**config.mk**
```make
export PLATFORM = ihp-sg13g2
export DESIGN_NAME = mult_unit
export DESIGN_NICKNAME = d
export VERILOG_FILES = /design/src/rtl/mult_unit_pkg.sv /design/src/rtl/mult_datapath.sv /design/src/rtl/mult_unit.sv
export SDC_FILE = /design/constraint.sdc
export NUM_CORES = 1
export LEC_CHECK = 0
export ABC_AREA = 1
export ABC_CLOCK_PERIOD_IN_PS = 3100
export BUFFER_PORTS_ARGS = -buffer_cell sg13g2_buf_2
export CORE_MARGIN = 18
export CORE_UTILIZATION = 30
export DETAILED_ROUTE_END_ITERATION = 16
export PLACE_DENSITY_LB_ADDON = 0.08
export SYNTH_ARGS = -nofsm -noshare
export SYNTH_HDL_FRONTEND = slang
export SYNTH_SLANG_ARGS = --single-unit
```
**constraint.sdc**
```tcl
create_clock -name clk -period 3.1 [get_ports clk]
set_input_delay 0.31 -clock clk [delete_from_list [all_inputs] [get_ports clk]]
set_output_delay 0.31 -clock clk [all_outputs]
set_load 0.02 [all_outputs]
```
**src/rtl/mult_unit_pkg.sv**
```systemverilog
// Shared encodings for the iterative hi/lo multiplier: instruction ops,
// register-file write codes and controller states.
package mult_unit_pkg;

    typedef enum logic [1:0] {
        OP_MULT  = 2'd0,
        OP_MULTU = 2'd1,
        OP_MADD  = 2'd2,
        OP_MADDU = 2'd3
    } op_e;

    // Must stay aligned with the register file's hi/lo write decode.
    typedef enum logic [1:0] {
        MUL_NONE = 2'd0,
        MUL_LOAD = 2'd1,
        MUL_ACC  = 2'd2
    } mul_e;

    typedef enum logic [1:0] {
        IDLE = 2'd0,
        CALC = 2'd1,
        DONE = 2'd2
    } state_e;

    // op[0] clear selects the signed variants (MULT, MADD).
    function automatic logic op_is_signed(input logic [1:0] op);
        return ~op[0];
    endfunction

endpackage

```
**src/rtl/mult_datapath.sv**
```systemverilog
// Magnitude/sign capture, radix-2 shift-add accumulator and final sign
// restore for the hi/lo multiplier.
module mult_datapath #(
    parameter int WIDTH = 32
) (
    input  logic             clk,
    input  logic             rst_n,
    input  logic             load,
    input  logic             step,
    input  logic             finish,
    input  logic             is_signed,
    input  logic [WIDTH-1:0] operand_a,
    input  logic [WIDTH-1:0] operand_b,
    output logic [WIDTH-1:0] write_data_1,
    output logic [WIDTH-1:0] write_data_2
);

    logic [WIDTH-1:0]   mcand;
    logic [WIDTH-1:0]   mplier;
    logic [WIDTH-1:0]   mag_a;
    logic [WIDTH-1:0]   mag_b;
    logic [WIDTH-1:0]   addend;
    logic [WIDTH:0]     sum;
    logic [2*WIDTH-1:0] acc;
    logic [2*WIDTH-1:0] acc_step;
    logic [2*WIDTH-1:0] result;
    logic               neg_flag;

    // Negating 0x80000000 yields 0x80000000, which read unsigned is 2^31.
    always_comb begin
        mag_a    = (is_signed && operand_a[WIDTH-1]) ? -operand_a : operand_a;
        mag_b    = (is_signed && operand_b[WIDTH-1]) ? -operand_b : operand_b;
        addend   = mplier[0] ? mcand : '0;
        sum      = {1'b0, acc[2*WIDTH-1:WIDTH]} + {1'b0, addend};
        acc_step = (2*WIDTH)'({sum, acc[WIDTH-1:0]} >> 1);
        result   = neg_flag ? -acc_step : acc_step;
    end

    always_ff @(posedge clk or negedge rst_n) begin
        if (!rst_n) begin
            mcand        <= '0;
            mplier       <= '0;
            acc          <= '0;
            neg_flag     <= 1'b0;
            write_data_1 <= '0;
            write_data_2 <= '0;
        end else begin
            if (load) begin
                mcand    <= mag_a;
                mplier   <= mag_b;
                neg_flag <= is_signed & (operand_a[WIDTH-1] ^ operand_b[WIDTH-1]);
                acc      <= '0;
            end else if (step) begin
                acc    <= acc_step;
                mplier <= mplier >> 1;
            end
            // Result registers only move on the last iteration, so they hold
            // the previous beat for the whole of the next operation.
            if (finish) begin
                {write_data_2, write_data_1} <= result;
            end
        end
    end

endmodule

```
**src/rtl/mult_unit.sv**
```systemverilog
// Iterative MULT/MULTU/MADD/MADDU unit: fixed-latency controller feeding a
// one-cycle hi/lo write beat to the register file.
//
// state | meaning
// IDLE  | waiting for start; operands latched on the accepting edge
// CALC  | one multiplier bit per edge, WIDTH edges
// DONE  | single result beat: done/write_enable high, mul valid
module mult_unit #(
    parameter int WIDTH = 32,
    parameter int CNT_W = 6
) (
    input  logic             clk,
    input  logic             rst_n,
    input  logic             start,
    input  logic [1:0]       op,
    input  logic [WIDTH-1:0] operand_a,
    input  logic [WIDTH-1:0] operand_b,
    output logic             busy,
    output logic             done,
    output logic             write_enable,
    output logic [1:0]       mul,
    output logic [WIDTH-1:0] write_data_1,
    output logic [WIDTH-1:0] write_data_2
);
    import mult_unit_pkg::*;

    localparam logic [CNT_W-1:0] CNT_LAST = CNT_W'(WIDTH - 1);

    state_e           state;
    state_e           state_nxt;
    logic [CNT_W-1:0] cnt;
    logic             acc_flag;
    logic             load;
    logic             step;
    logic             finish;

    assign load   = (state == IDLE) && start;
    assign step   = (state == CALC);
    assign finish = step && (cnt == CNT_LAST);

    always_ff @(posedge clk or negedge rst_n) begin
        if (!rst_n) begin
            state    <= IDLE;
            cnt      <= '0;
            acc_flag <= 1'b0;
        end else begin
            state <= state_nxt;
            if (load) begin
                cnt      <= '0;
                acc_flag <= op[1];
            end else if (step) begin
                cnt <= cnt + 1'b1;
            end
        end
    end

    always_comb begin
        state_nxt    = state;
        busy         = 1'b0;
        done         = 1'b0;
        write_enable = 1'b0;
        mul          = MUL_NONE;
        case (state)
            IDLE: begin
                if (start) state_nxt = CALC;
            end
            CALC: begin
                busy = 1'b1;
                if (finish) state_nxt = DONE;
            end
            DONE: begin
                busy         = 1'b1;
                done         = 1'b1;
                write_enable = 1'b1;
                mul          = acc_flag ? MUL_ACC : MUL_LOAD;
                state_nxt    = IDLE;
            end
            default: state_nxt = IDLE;
        endcase
    end

    mult_datapath #(
        .WIDTH (WIDTH)
    ) u_datapath (
        .clk          (clk),
        .rst_n        (rst_n),
        .load         (load),
        .step         (step),
        .finish       (finish),
        .is_signed    (op_is_signed(op)),
        .operand_a    (operand_a),
        .operand_b    (operand_b),
        .write_data_1 (write_data_1),
        .write_data_2 (write_data_2)
    );

endmodule

```
==> results of run 1 <==
## kinds of logic after synthesis
| group | synth area share [%] |
|---|---|
| and+or+nand+nor | 20.0 |
| AOI/OAI and AO/OA | 15.7 |
| buffers and inverters | 7.24 |
| DFF | 46.8 |
| xor gates and xnor gates | 10.1 |
| muxes | 0.0862 |
## area by class of cell
| cell class | instances | area, µm² | share of cell area, % |
|---|---|---|---|
| clock buffer | 34 | 1430 | 5.61 |
| clock inverter | 1 | 5.44 | 0.0213 |
| inverter | 180 | 994 | 3.89 |
| multi-input combinational | 1043 | 9860 | 38.6 |
| sequential | 201 | 9850 | 38.5 |
| timing repair buffer | 431 | 3420 | 13.4 |
## worst max-delay path, delay by kind of cell (launching register included)
| kind | cells | cell delay, ns |
|---|---|---|
| buf+inv | 1 | 0.12 |
| flops | 1 | 0.18 |
| simple gates | 30 | 2.74 |
## power by group through the flow
stage / combinational [mW] / clock, mW / sequential [mW]
floorplan: 0.0607 / 0 / 3.51
global placement: 0.165 / 0 / 3.50
detailed placement: 0.165 / 0 / 3.50
CTS: 0.165 / 2.32 / 3.47
global route: 0.184 / 2.43 / 3.47
finish: 0.164 / 2.28 / 3.47
## metrics by stage
step / setup TNS [ns] / hold slack (ns)
after global routing: -2.94 / 0.152
after CTS: -0.391 / 0.159
final: -0.0935 / 0.182
after global placement: -2.56 / 0.280
after floorplan: 0 / 0.266
after detailed placement: -3.43 / 0.284
## registers in the layout, indices dropped and copies added (netlist names)
name and cells:
u_datapath.acc 63, u_datapath.mcand 32, u_datapath.write_data_1 32, u_datapath.mplier 32
cnt 6, u_datapath.neg_flag 1, u_datapath.write_data_2 32, acc_flag 1
state 2
## cells in the final DEF (no fill, tap or decap), types with 28 or more instances in the layout
cell type,synthesis,routed
buf_1,66,283
o21ai_1,216,216
dfrbpq_1,201,199
nor2_1,202,180
nand2_1,192,178
inv_1,179,173
buf_2,0,146
a21oi_1,141,135
xnor2_1,105,105
xor2_1,42,42
nor2_2,9,31
nand2b_1,30,30
buf_16,0,29
nand3_1,28,28
## layer usage
layer / wire length, µm / share of wire (%) / up-vias / track usage (%)
Metal1: - / - / 5721 / -
Metal2: 22200 / 50 / 4434 / 14.1
Metal3: 22400 / 50 / 25 / 12.0
Metal4: 183 / 0.41 / 0 / 0
Metal5: 0 / 0 / - / 0
## path summary, 6_finish.rpt
path	startpoint	to	slack [ns]	cells after the start
max	u_datapath.acc[2]	u_datapath.write_data_2[31]	-0.05	31
min	op[1]	acc_flag	0.18	3
max reg2reg	u_datapath.acc[2]	u_datapath.write_data_2[31]	-0.05	31
min reg2reg	u_datapath.acc[22]	u_datapath.acc[22]	0.29	2
max in group asynchronous	rst_n	u_datapath.acc[31]	1.89	5
min in group asynchronous	rst_n	u_datapath.mplier[16]	0.27	1
## repair_timing
item | 4_1_cts | 5_1_grt
gates resized for setup | 3 | 57
pin swaps | 1 | 18
setup endpoints to repair | 5 | 32
setup buffers | 9 | 17
hold buffers | 0 | 0
cloned | 0 | 0
==> impl_metrics.csv, run 1 <==
group,metric,value,unit
global_route,grt_pass1_wl,70.2,mm
global_route,grt_overflow,0,
place,place_area,0.0237,mm²
synth,synthTopCellsByCount,"o21ai_1 (216), nor2_1 (202), dfrbpq_1 (201)",
worst_setup_path,crit_path_max_incr_delay,0.18,ns
route,drc,0,
timing,fin_crit,3.15,ns
place,dp.cells,1835,
floorplan,rows,69,
finish,diodes,0,
pwr,total_power,5.92,mW
synth,synth_warnings,1,
place,gp_congestion,0.505,
timing,clock_skew,0.0143,ns
route,drt_iter0_markers,341,
finish,drive_gt1_share,13.8,%
floorplan,core,0.0690,mm²
global_route,grt_pass1_vias,11019,
place,place_ws,-0.320,ns
route,wl_per_cell,23.7,µm
synth,ys_top_cells_by_area,"dfrbpq_1 (47%), o21ai_1 (9.3%), xnor2_1 (7.2%)",
timing,rsz0062_at_grt,"yes",
timing,finalMaxSlewViolations,0,
worst_setup_path,slowest_stage,"dfrbpq_1",
timing,worst_slack,-0.0480,ns
worst_setup_path,arrival,3.34,ns
worst_setup_path,crit_required,3.29,ns
place,numPortBuffers,137,
synth,ys_seq_area_share,46.8,%
timing,period_share,102,%
run_status,violations,"setup timing",
pwr,power-per-cell-area,232,mW/mm²
synth,yosysTopAreaCell,"dfrbpq_1",
clocking,cts_root_buf,"buf_8",
finish,final_area,0.0256,mm²
synth,synth_cells,1493,
timing,relSlewSlack,88.8,%
timing,hold_violations,0,
place,hpwl,35.7,mm
pwr,p_sw,0.908,mW
finish,final_core_util,37.1,%
floorplan,die_w,301,µm
worst_setup_path,crit_top_cell,"nor2_2",
clocking,cts_buffer_depth,3,
synth,synth_most_common_cell,"o21ai_1",
pwr,power_frac_seq,58.7,%
global_route,grt_max_degree,9,
route,vias,10180,
timing,setup_violations,2,
floorplan,tapCellCount,0,
route,ant_nets,0,
synth,syn-cell-area,0.0210,mm²
clocking,cts_tree,"built",
clocking,htreeDepth,2,
route,viasPerCell,5.39,
timing,worst_pin_slew,0.281,ns
clocking,clk_latency,0.31,ns
clocking,cts_buffers,31,
synth,yosysTopAreaCellShare,46.8,%
finish,nNetsFinal,1957,
global_route,grt_usage,6.49,%
pwr,switching_share,15.3,%
timing,drv_fanout,0,
pwr,p_int,5.01,mW
synth,ys.flop_type,"dfrbpq_1",
worst_setup_path,crit_type,"reg2reg",
pwr,ir_drop,4.05,mV
clocking,clk_pin_slew_worst_paths,0.03,ns
run_status,outcome,"finished with violations",
pwr,p_leak,2800,nW
route,finalWirelength,44.8,mm
synth,ys_types,30,
min_path,worst_hold_path_type,"in2reg",
pwr,combPwrFrac,2.8,%
finish,syn_to_final_growth,21.5,%
worst_setup_path,endpoint_kind,"flop",
clocking,cts_num_sinks,201,
flow_run,cap_violations,0,
floorplan,pin_count,138,
global_route,antenna_found_initial,0,
floorplan,start_util,30.5,%
worst_setup_path,path_max_fanout,3,
worst_setup_path,start_kind,"flop",
synth,syn-mean-instance-area,14.1,µm²
synth,ys_ff_latch,201,
finish,num-fill-cells,4630,
route,drt_pass1_iterations,4,
floorplan,dieArea,0.0905,mm²
floorplan,dieHeight,301,µm
finish,instances_no_fill,1890,
timing,max_freq,318,MHz
synth,syn_nets,1562,
pwr,clkPwrFrac,38.6,%
No activity file was read; power rests on OpenSTA's default activity.
==> inputs of run 2 (changes only) <==
CELL_PAD_IN_SITES_DETAIL_PLACEMENT = 1   (was default)
CELL_PAD_IN_SITES_GLOBAL_PLACEMENT = 1   (was default)
CORE_UTILIZATION = 25   (was 30)
==> impl_metrics.csv, run 2 (same netlist as run 1, synthesis figures left out) <==
group,metric,value,unit
place,numPortBuffers,137,
timing,relSlewSlack,89.0,%
floorplan,rows,76,
route,finalWirelength,52.3,mm
global_route,antenna_found_initial,0,
worst_setup_path,crit_type,"in2reg",
clocking,htreeDepth,2,
flow_run,cap_violations,0,
place,hpwl,41.0,mm
clocking,clk_latency,0.26,ns
finish,syn_to_final_growth,25.8,%
clocking,cts_root_buf,"buf_16",
timing,setup_violations,6,
timing,hold_violations,0,
finish,final_core_util,31.8,%
global_route,grt_pass1_vias,11911,
pwr,ir_drop,4.68,mV
route,wl_metal3,25.9,mm
clocking,cts_tree,"built",
worst_setup_path,start_kind,"input port",
timing,finalMaxSlewViolations,0,
finish,drive_gt1_share,15.0,%
timing,drv_fanout,0,
clocking,cts_buffers,31,
timing,period_share,110,%
timing,clock_skew,0.00537,ns
clocking,cts_buffer_depth,3,
finish,final_common_cell,"buf_1",
route,highest_layer,"Metal5",
pwr,total_power,6.09,mW
global_route,grt_usage,6.34,%
global_route,grt_overflow,0,
clocking,clk_pin_slew_worst_paths,0.03,ns
route,drt_pass1_iterations,4,
run_status,violations,"setup timing",
finish,nNetsFinal,2038,
timing,max_freq,294,MHz
route,route.metal4.wl,61,µm
timing,rsz0062_at_grt,"yes",
floorplan,start_util,25.3,%
finish,final_area,0.0265,mm²
global_route,grt_max_degree,9,
finish,largest_reg_flops,63,
timing,worst_slack,-0.301,ns
finish,diodes,0,
route,wl_metal2,26.3,mm
floorplan,pin_count,138,
floorplan,tapCellCount,0,
worst_setup_path,crit_top_cell,"buf_1",
run_status,outcome,"finished with violations",
place,place_ws,-0.302,ns
min_path,worst_hold_path_type,"in2reg",
finish,largest-register,"u_datapath.acc",
route,drc,0,
worst_setup_path,critical_path_buf_inv_count,37,
floorplan,core,0.0832,mm²
worst_setup_path,endpoint_kind,"flop",
worst_setup_path,path_max_fanout,2,
route,wl_per_cell,26.5,µm
finish,final_cell_mix,"buf_1 (358), o21ai_1 (216), dfrbpq_1 (200), nor2_1 (175), inv_1 (171)",
place,gp_congestion,0.493,
route,drt_iter0_markers,324,
route,ant_nets,0,
timing,worst_pin_slew,0.275,ns
floorplan,dieArea,0.106,mm²
floorplan,die_w,326,µm
timing,tns,-0.476,ns
worst_setup_path,slowest_stage,"or2_1",
pwr,power-per-cell-area,230,mW/mm²
worst_setup_path,crit_path_max_incr_delay,0.14,ns
clocking,cts_num_sinks,201,
worst_setup_path,crit_required,3.24,ns
worst_setup_path,cp_top_family,"buffers and inverters",
global_route,grt_pass1_wl,79.7,mm
route,viasPerCell,5.47,
route,vias,10788,
floorplan,dieHeight,326,µm
place,place_area,0.0241,mm²
timing,fin_crit,3.40,ns
worst_setup_path,arrival,3.54,ns
pwr,p_leak,3490,nW
clocking,cts-hold-fix-buffers,0,
## run 2: final timing paths
check | cells past startpoint | slack (ns) | to | startpoint
worst max-delay path | 45 | -0.30 | u_datapath.mcand[7] | operand_a[1]
worst min-delay path | 3 | 0.23 | acc_flag | op[1]
worst max register to register | 33 | -0.08 | u_datapath.write_data_2[31] | u_datapath.acc[2]
worst min register to register | 2 | 0.29 | u_datapath.acc[13] | u_datapath.acc[13]
max in group asynchronous | 5 | 1.81 | u_datapath.write_data_2[27] | rst_n
min in group asynchronous | 1 | 0.34 | u_datapath.mplier[19] | rst_n
## run 2: routing by layer
layer	up-vias	GRT usage [%]
Metal1	5875	-
Metal2	4885	13.9
Metal4	4	0
Metal5	-	0
Metal3	24	11.7
## run 2: metrics by stage
step | cells | hold WS, ns
2_1_floorplan | 1493 | 0.266
3_3_place_gp | 1877 | 0.279
3_5_place_dp | 1877 | 0.282
4_1_cts | 1932 | 0.184
5_1_grt | 1971 | 0.192
6_report | 1971 | 0.232
## run 2: worst min-delay path: stages
cell	delay, ns
buf_2	0.06
nor2_1	0.06
a21oi_1	0.03
## run 2: what timing repair did
| item | CTS | global route |
|---|---|---|
| cloned | 0 | 0 |
| pin swaps | 1 | 39 |
| setup endpoints to repair | 9 | 37 |
| setup buffers | 21 | 50 |
| resized for setup | 5 | 90 |
## run 2: cell type report
class,instances,area [µm²]
flip-flops and latches,201,9850
multi-input cells,1043,9980
clock buffers,34,1540
repair buffers,512,4090
inverters,180,1020
clock inverters,1,5.44
fillers,6203,56700
## run 2: where the power goes
| group | total [mW] | switching, mW | internal, mW |
|---|---|---|---|
| combinational | 0.175 | 0.103 | 0.0720 |
| sequential | 3.47 | 0 | 3.47 |
| clock | 2.44 | 0.845 | 1.60 |
==> inputs of run 3 (changes only) <==
CELL_PAD_IN_SITES_DETAIL_PLACEMENT = 0   (was 1)
CELL_PAD_IN_SITES_GLOBAL_PLACEMENT = 2   (was 1)
CTS_CLUSTER_DIAMETER = 60   (was default)
SLEW_MARGIN = 20   (was default)
==> impl_metrics.csv, run 3 (same netlist as run 1, synthesis figures left out) <==
group,metric,value,unit
finish,nNetsFinal,2009,
global_route,grt_usage,6.12,%
place,hpwl,39.0,mm
flow_run,cap_violations,0,
floorplan,pin_count,138,
run_status,violations,"setup timing",
route,wl_per_cell,25.1,µm
route,wl_metal2,25.8,mm
global_route,grt_pass1_wl,76.3,mm
worst_setup_path,crit_top_cell,"nor2_2",
finish,diodes,0,
timing,fin_crit,3.27,ns
finish,syn_to_final_growth,28.5,%
global_route,grt_max_degree,9,
timing,clock_skew,0.00668,ns
timing,period_share,106,%
worst_setup_path,endpoint_kind,"flop",
clocking,cts_num_sinks,201,
route,viasPerCell,5.34,
clocking,cts_root_buf,"buf_16",
timing,finalMaxSlewViolations,0,
run_status,outcome,"finished with violations",
global_route,top_usage_layer,"Metal2",
worst_setup_path,crit_type,"reg2reg",
place,numPortBuffers,137,
finish,largest_reg_flops,63,
finish,final_common_cell,"buf_1",
global_route,metal3_usage,10.6,%
floorplan,rows,76,
floorplan,dieArea,0.106,mm²
finish,largest-register,"u_datapath.acc",
clocking,cts_tree,"built",
timing,relSlewSlack,86.3,%
clocking,cts_buffer_depth,3,
floorplan,die_w,326,µm
global_route,antenna_found_initial,0,
pwr,p_leak,3620,nW
worst_setup_path,r2r_slack,-0.17,ns
global_route,grtUsagemetal4,0,%
global_route,grt_overflow,0,
worst_setup_path,crit_path_max_incr_delay,0.20,ns
global_route,use_metal2,14.2,%
worst_setup_path,arrival,3.42,ns
place,gp_congestion,0.482,
route,drc,0,
timing,tns,-0.593,ns
worst_setup_path,start_kind,"flop",
finish,drive_gt1_share,16.2,%
finish,final_area,0.0270,mm²
min_path,hold_depth,3,
timing,worst_slack,-0.173,ns
pwr,power-per-cell-area,265,mW/mm²
route,vias,10507,
timing,rsz0062_at_grt,"yes",
clocking,htreeDepth,3,
floorplan,core,0.0832,mm²
clocking,clk_latency,0.27,ns
timing,hold_violations,0,
route,wl_metal3,23.4,mm
worst_setup_path,r2r_cells,30,
clocking,cts_buffers,45,
route,finalWirelength,49.4,mm
timing,drv_fanout,0,
route,drt_pass1_iterations,5,
finish,final_cell_mix,"buf_1 (321), o21ai_1 (216), dfrbpq_1 (199), inv_1 (186), nor2_1 (178)",
place,place_area,0.0240,mm²
timing,worst_pin_slew,0.343,ns
worst_setup_path,path_max_fanout,3,
clocking,clk_pin_slew_worst_paths,0.02,ns
global_route,grt_pass1_vias,11288,
floorplan,start_util,25.3,%
route,route.metal4.wl,170,µm
min_path,worst_hold_path_type,"in2reg",
pwr,ir_drop,7.40,mV
worst_setup_path,crit_required,3.25,ns
timing,setup_violations,5,
floorplan,tapCellCount,0,
timing,max_freq,306,MHz
worst_setup_path,slowest_stage,"nand4_1",
route,ant_nets,0,
floorplan,dieHeight,326,µm
route,drt_iter0_markers,248,
==> run 3: final timing paths <==
| kind | start | end |
|---|---|---|
| setup / recovery | u_datapath.acc[2] | u_datapath.write_data_2[29] |
| hold / removal | op[1] | acc_flag |
| setup reg to reg | u_datapath.acc[2] | u_datapath.write_data_2[29] |
| hold reg to reg | cnt[4] | cnt[4] |
| max in group asynchronous | rst_n | u_datapath.acc[13] |
| min in group asynchronous | rst_n | u_datapath.mplier[14] |
==> run 3: layout make-up <==
type | count | area [µm²]
clock buffers | 53 | 2360
multi-input cells | 1043 | 9980
repair buffers | 469 | 3710
flip-flops and latches | 201 | 9850
inverters | 180 | 985
fillers | 5665 | 56100
clock inverters | 22 | 161
==> run 3: per-stage QoR <==
stage               cells  power [mW]  utilization (%)  hold WS (ns)  setup WS (ns)
floorplan            1493        3.57                -         0.266         0.0283
global placement     1865        3.67             28.8         0.279         -0.364
detailed placement   1865        3.67             28.8         0.282         -0.369
CTS                  1956        7.22             32.0         0.171         -0.221
global route         1968        7.36             32.5         0.174         -0.644
finish               1968        7.16             32.5         0.220         -0.173
==> run 3: power by group <==
group	internal, mW	switching [mW]	total [mW]
clock network	2.47	1.05	3.52
registers	3.48	0	3.48
logic	0.0663	0.101	0.168
total	6.01	1.15	7.16
==> run 3: timing repair <==
action,4_1_cts,5_1_grt
hold buffers,0,0
pin swaps,11,30
setup buffers,18,23
gates resized for setup,9,78
endpoints found under the setup margin,15,40
==> run 3: per-layer routing <==
| metal | vias to the layer above | share of wire (%) |
|---|---|---|
| Metal1 | 5869 | - |
| Metal2 | 4612 | 52 |
| Metal3 | 26 | 47 |
| Metal4 | 0 | 0.34 |
| Metal5 | - | 0 |
==> run 3: critical path: cells and delay by family, from the launching register on <==
kind,cells,cell delay (ns)
AO/OA/AOI/OAI,1,0.07
buffers and inverters,2,0.20
XOR/XNOR,1,0.10
flip-flops,1,0.18
AND/OR/NAND/NOR,26,2.60
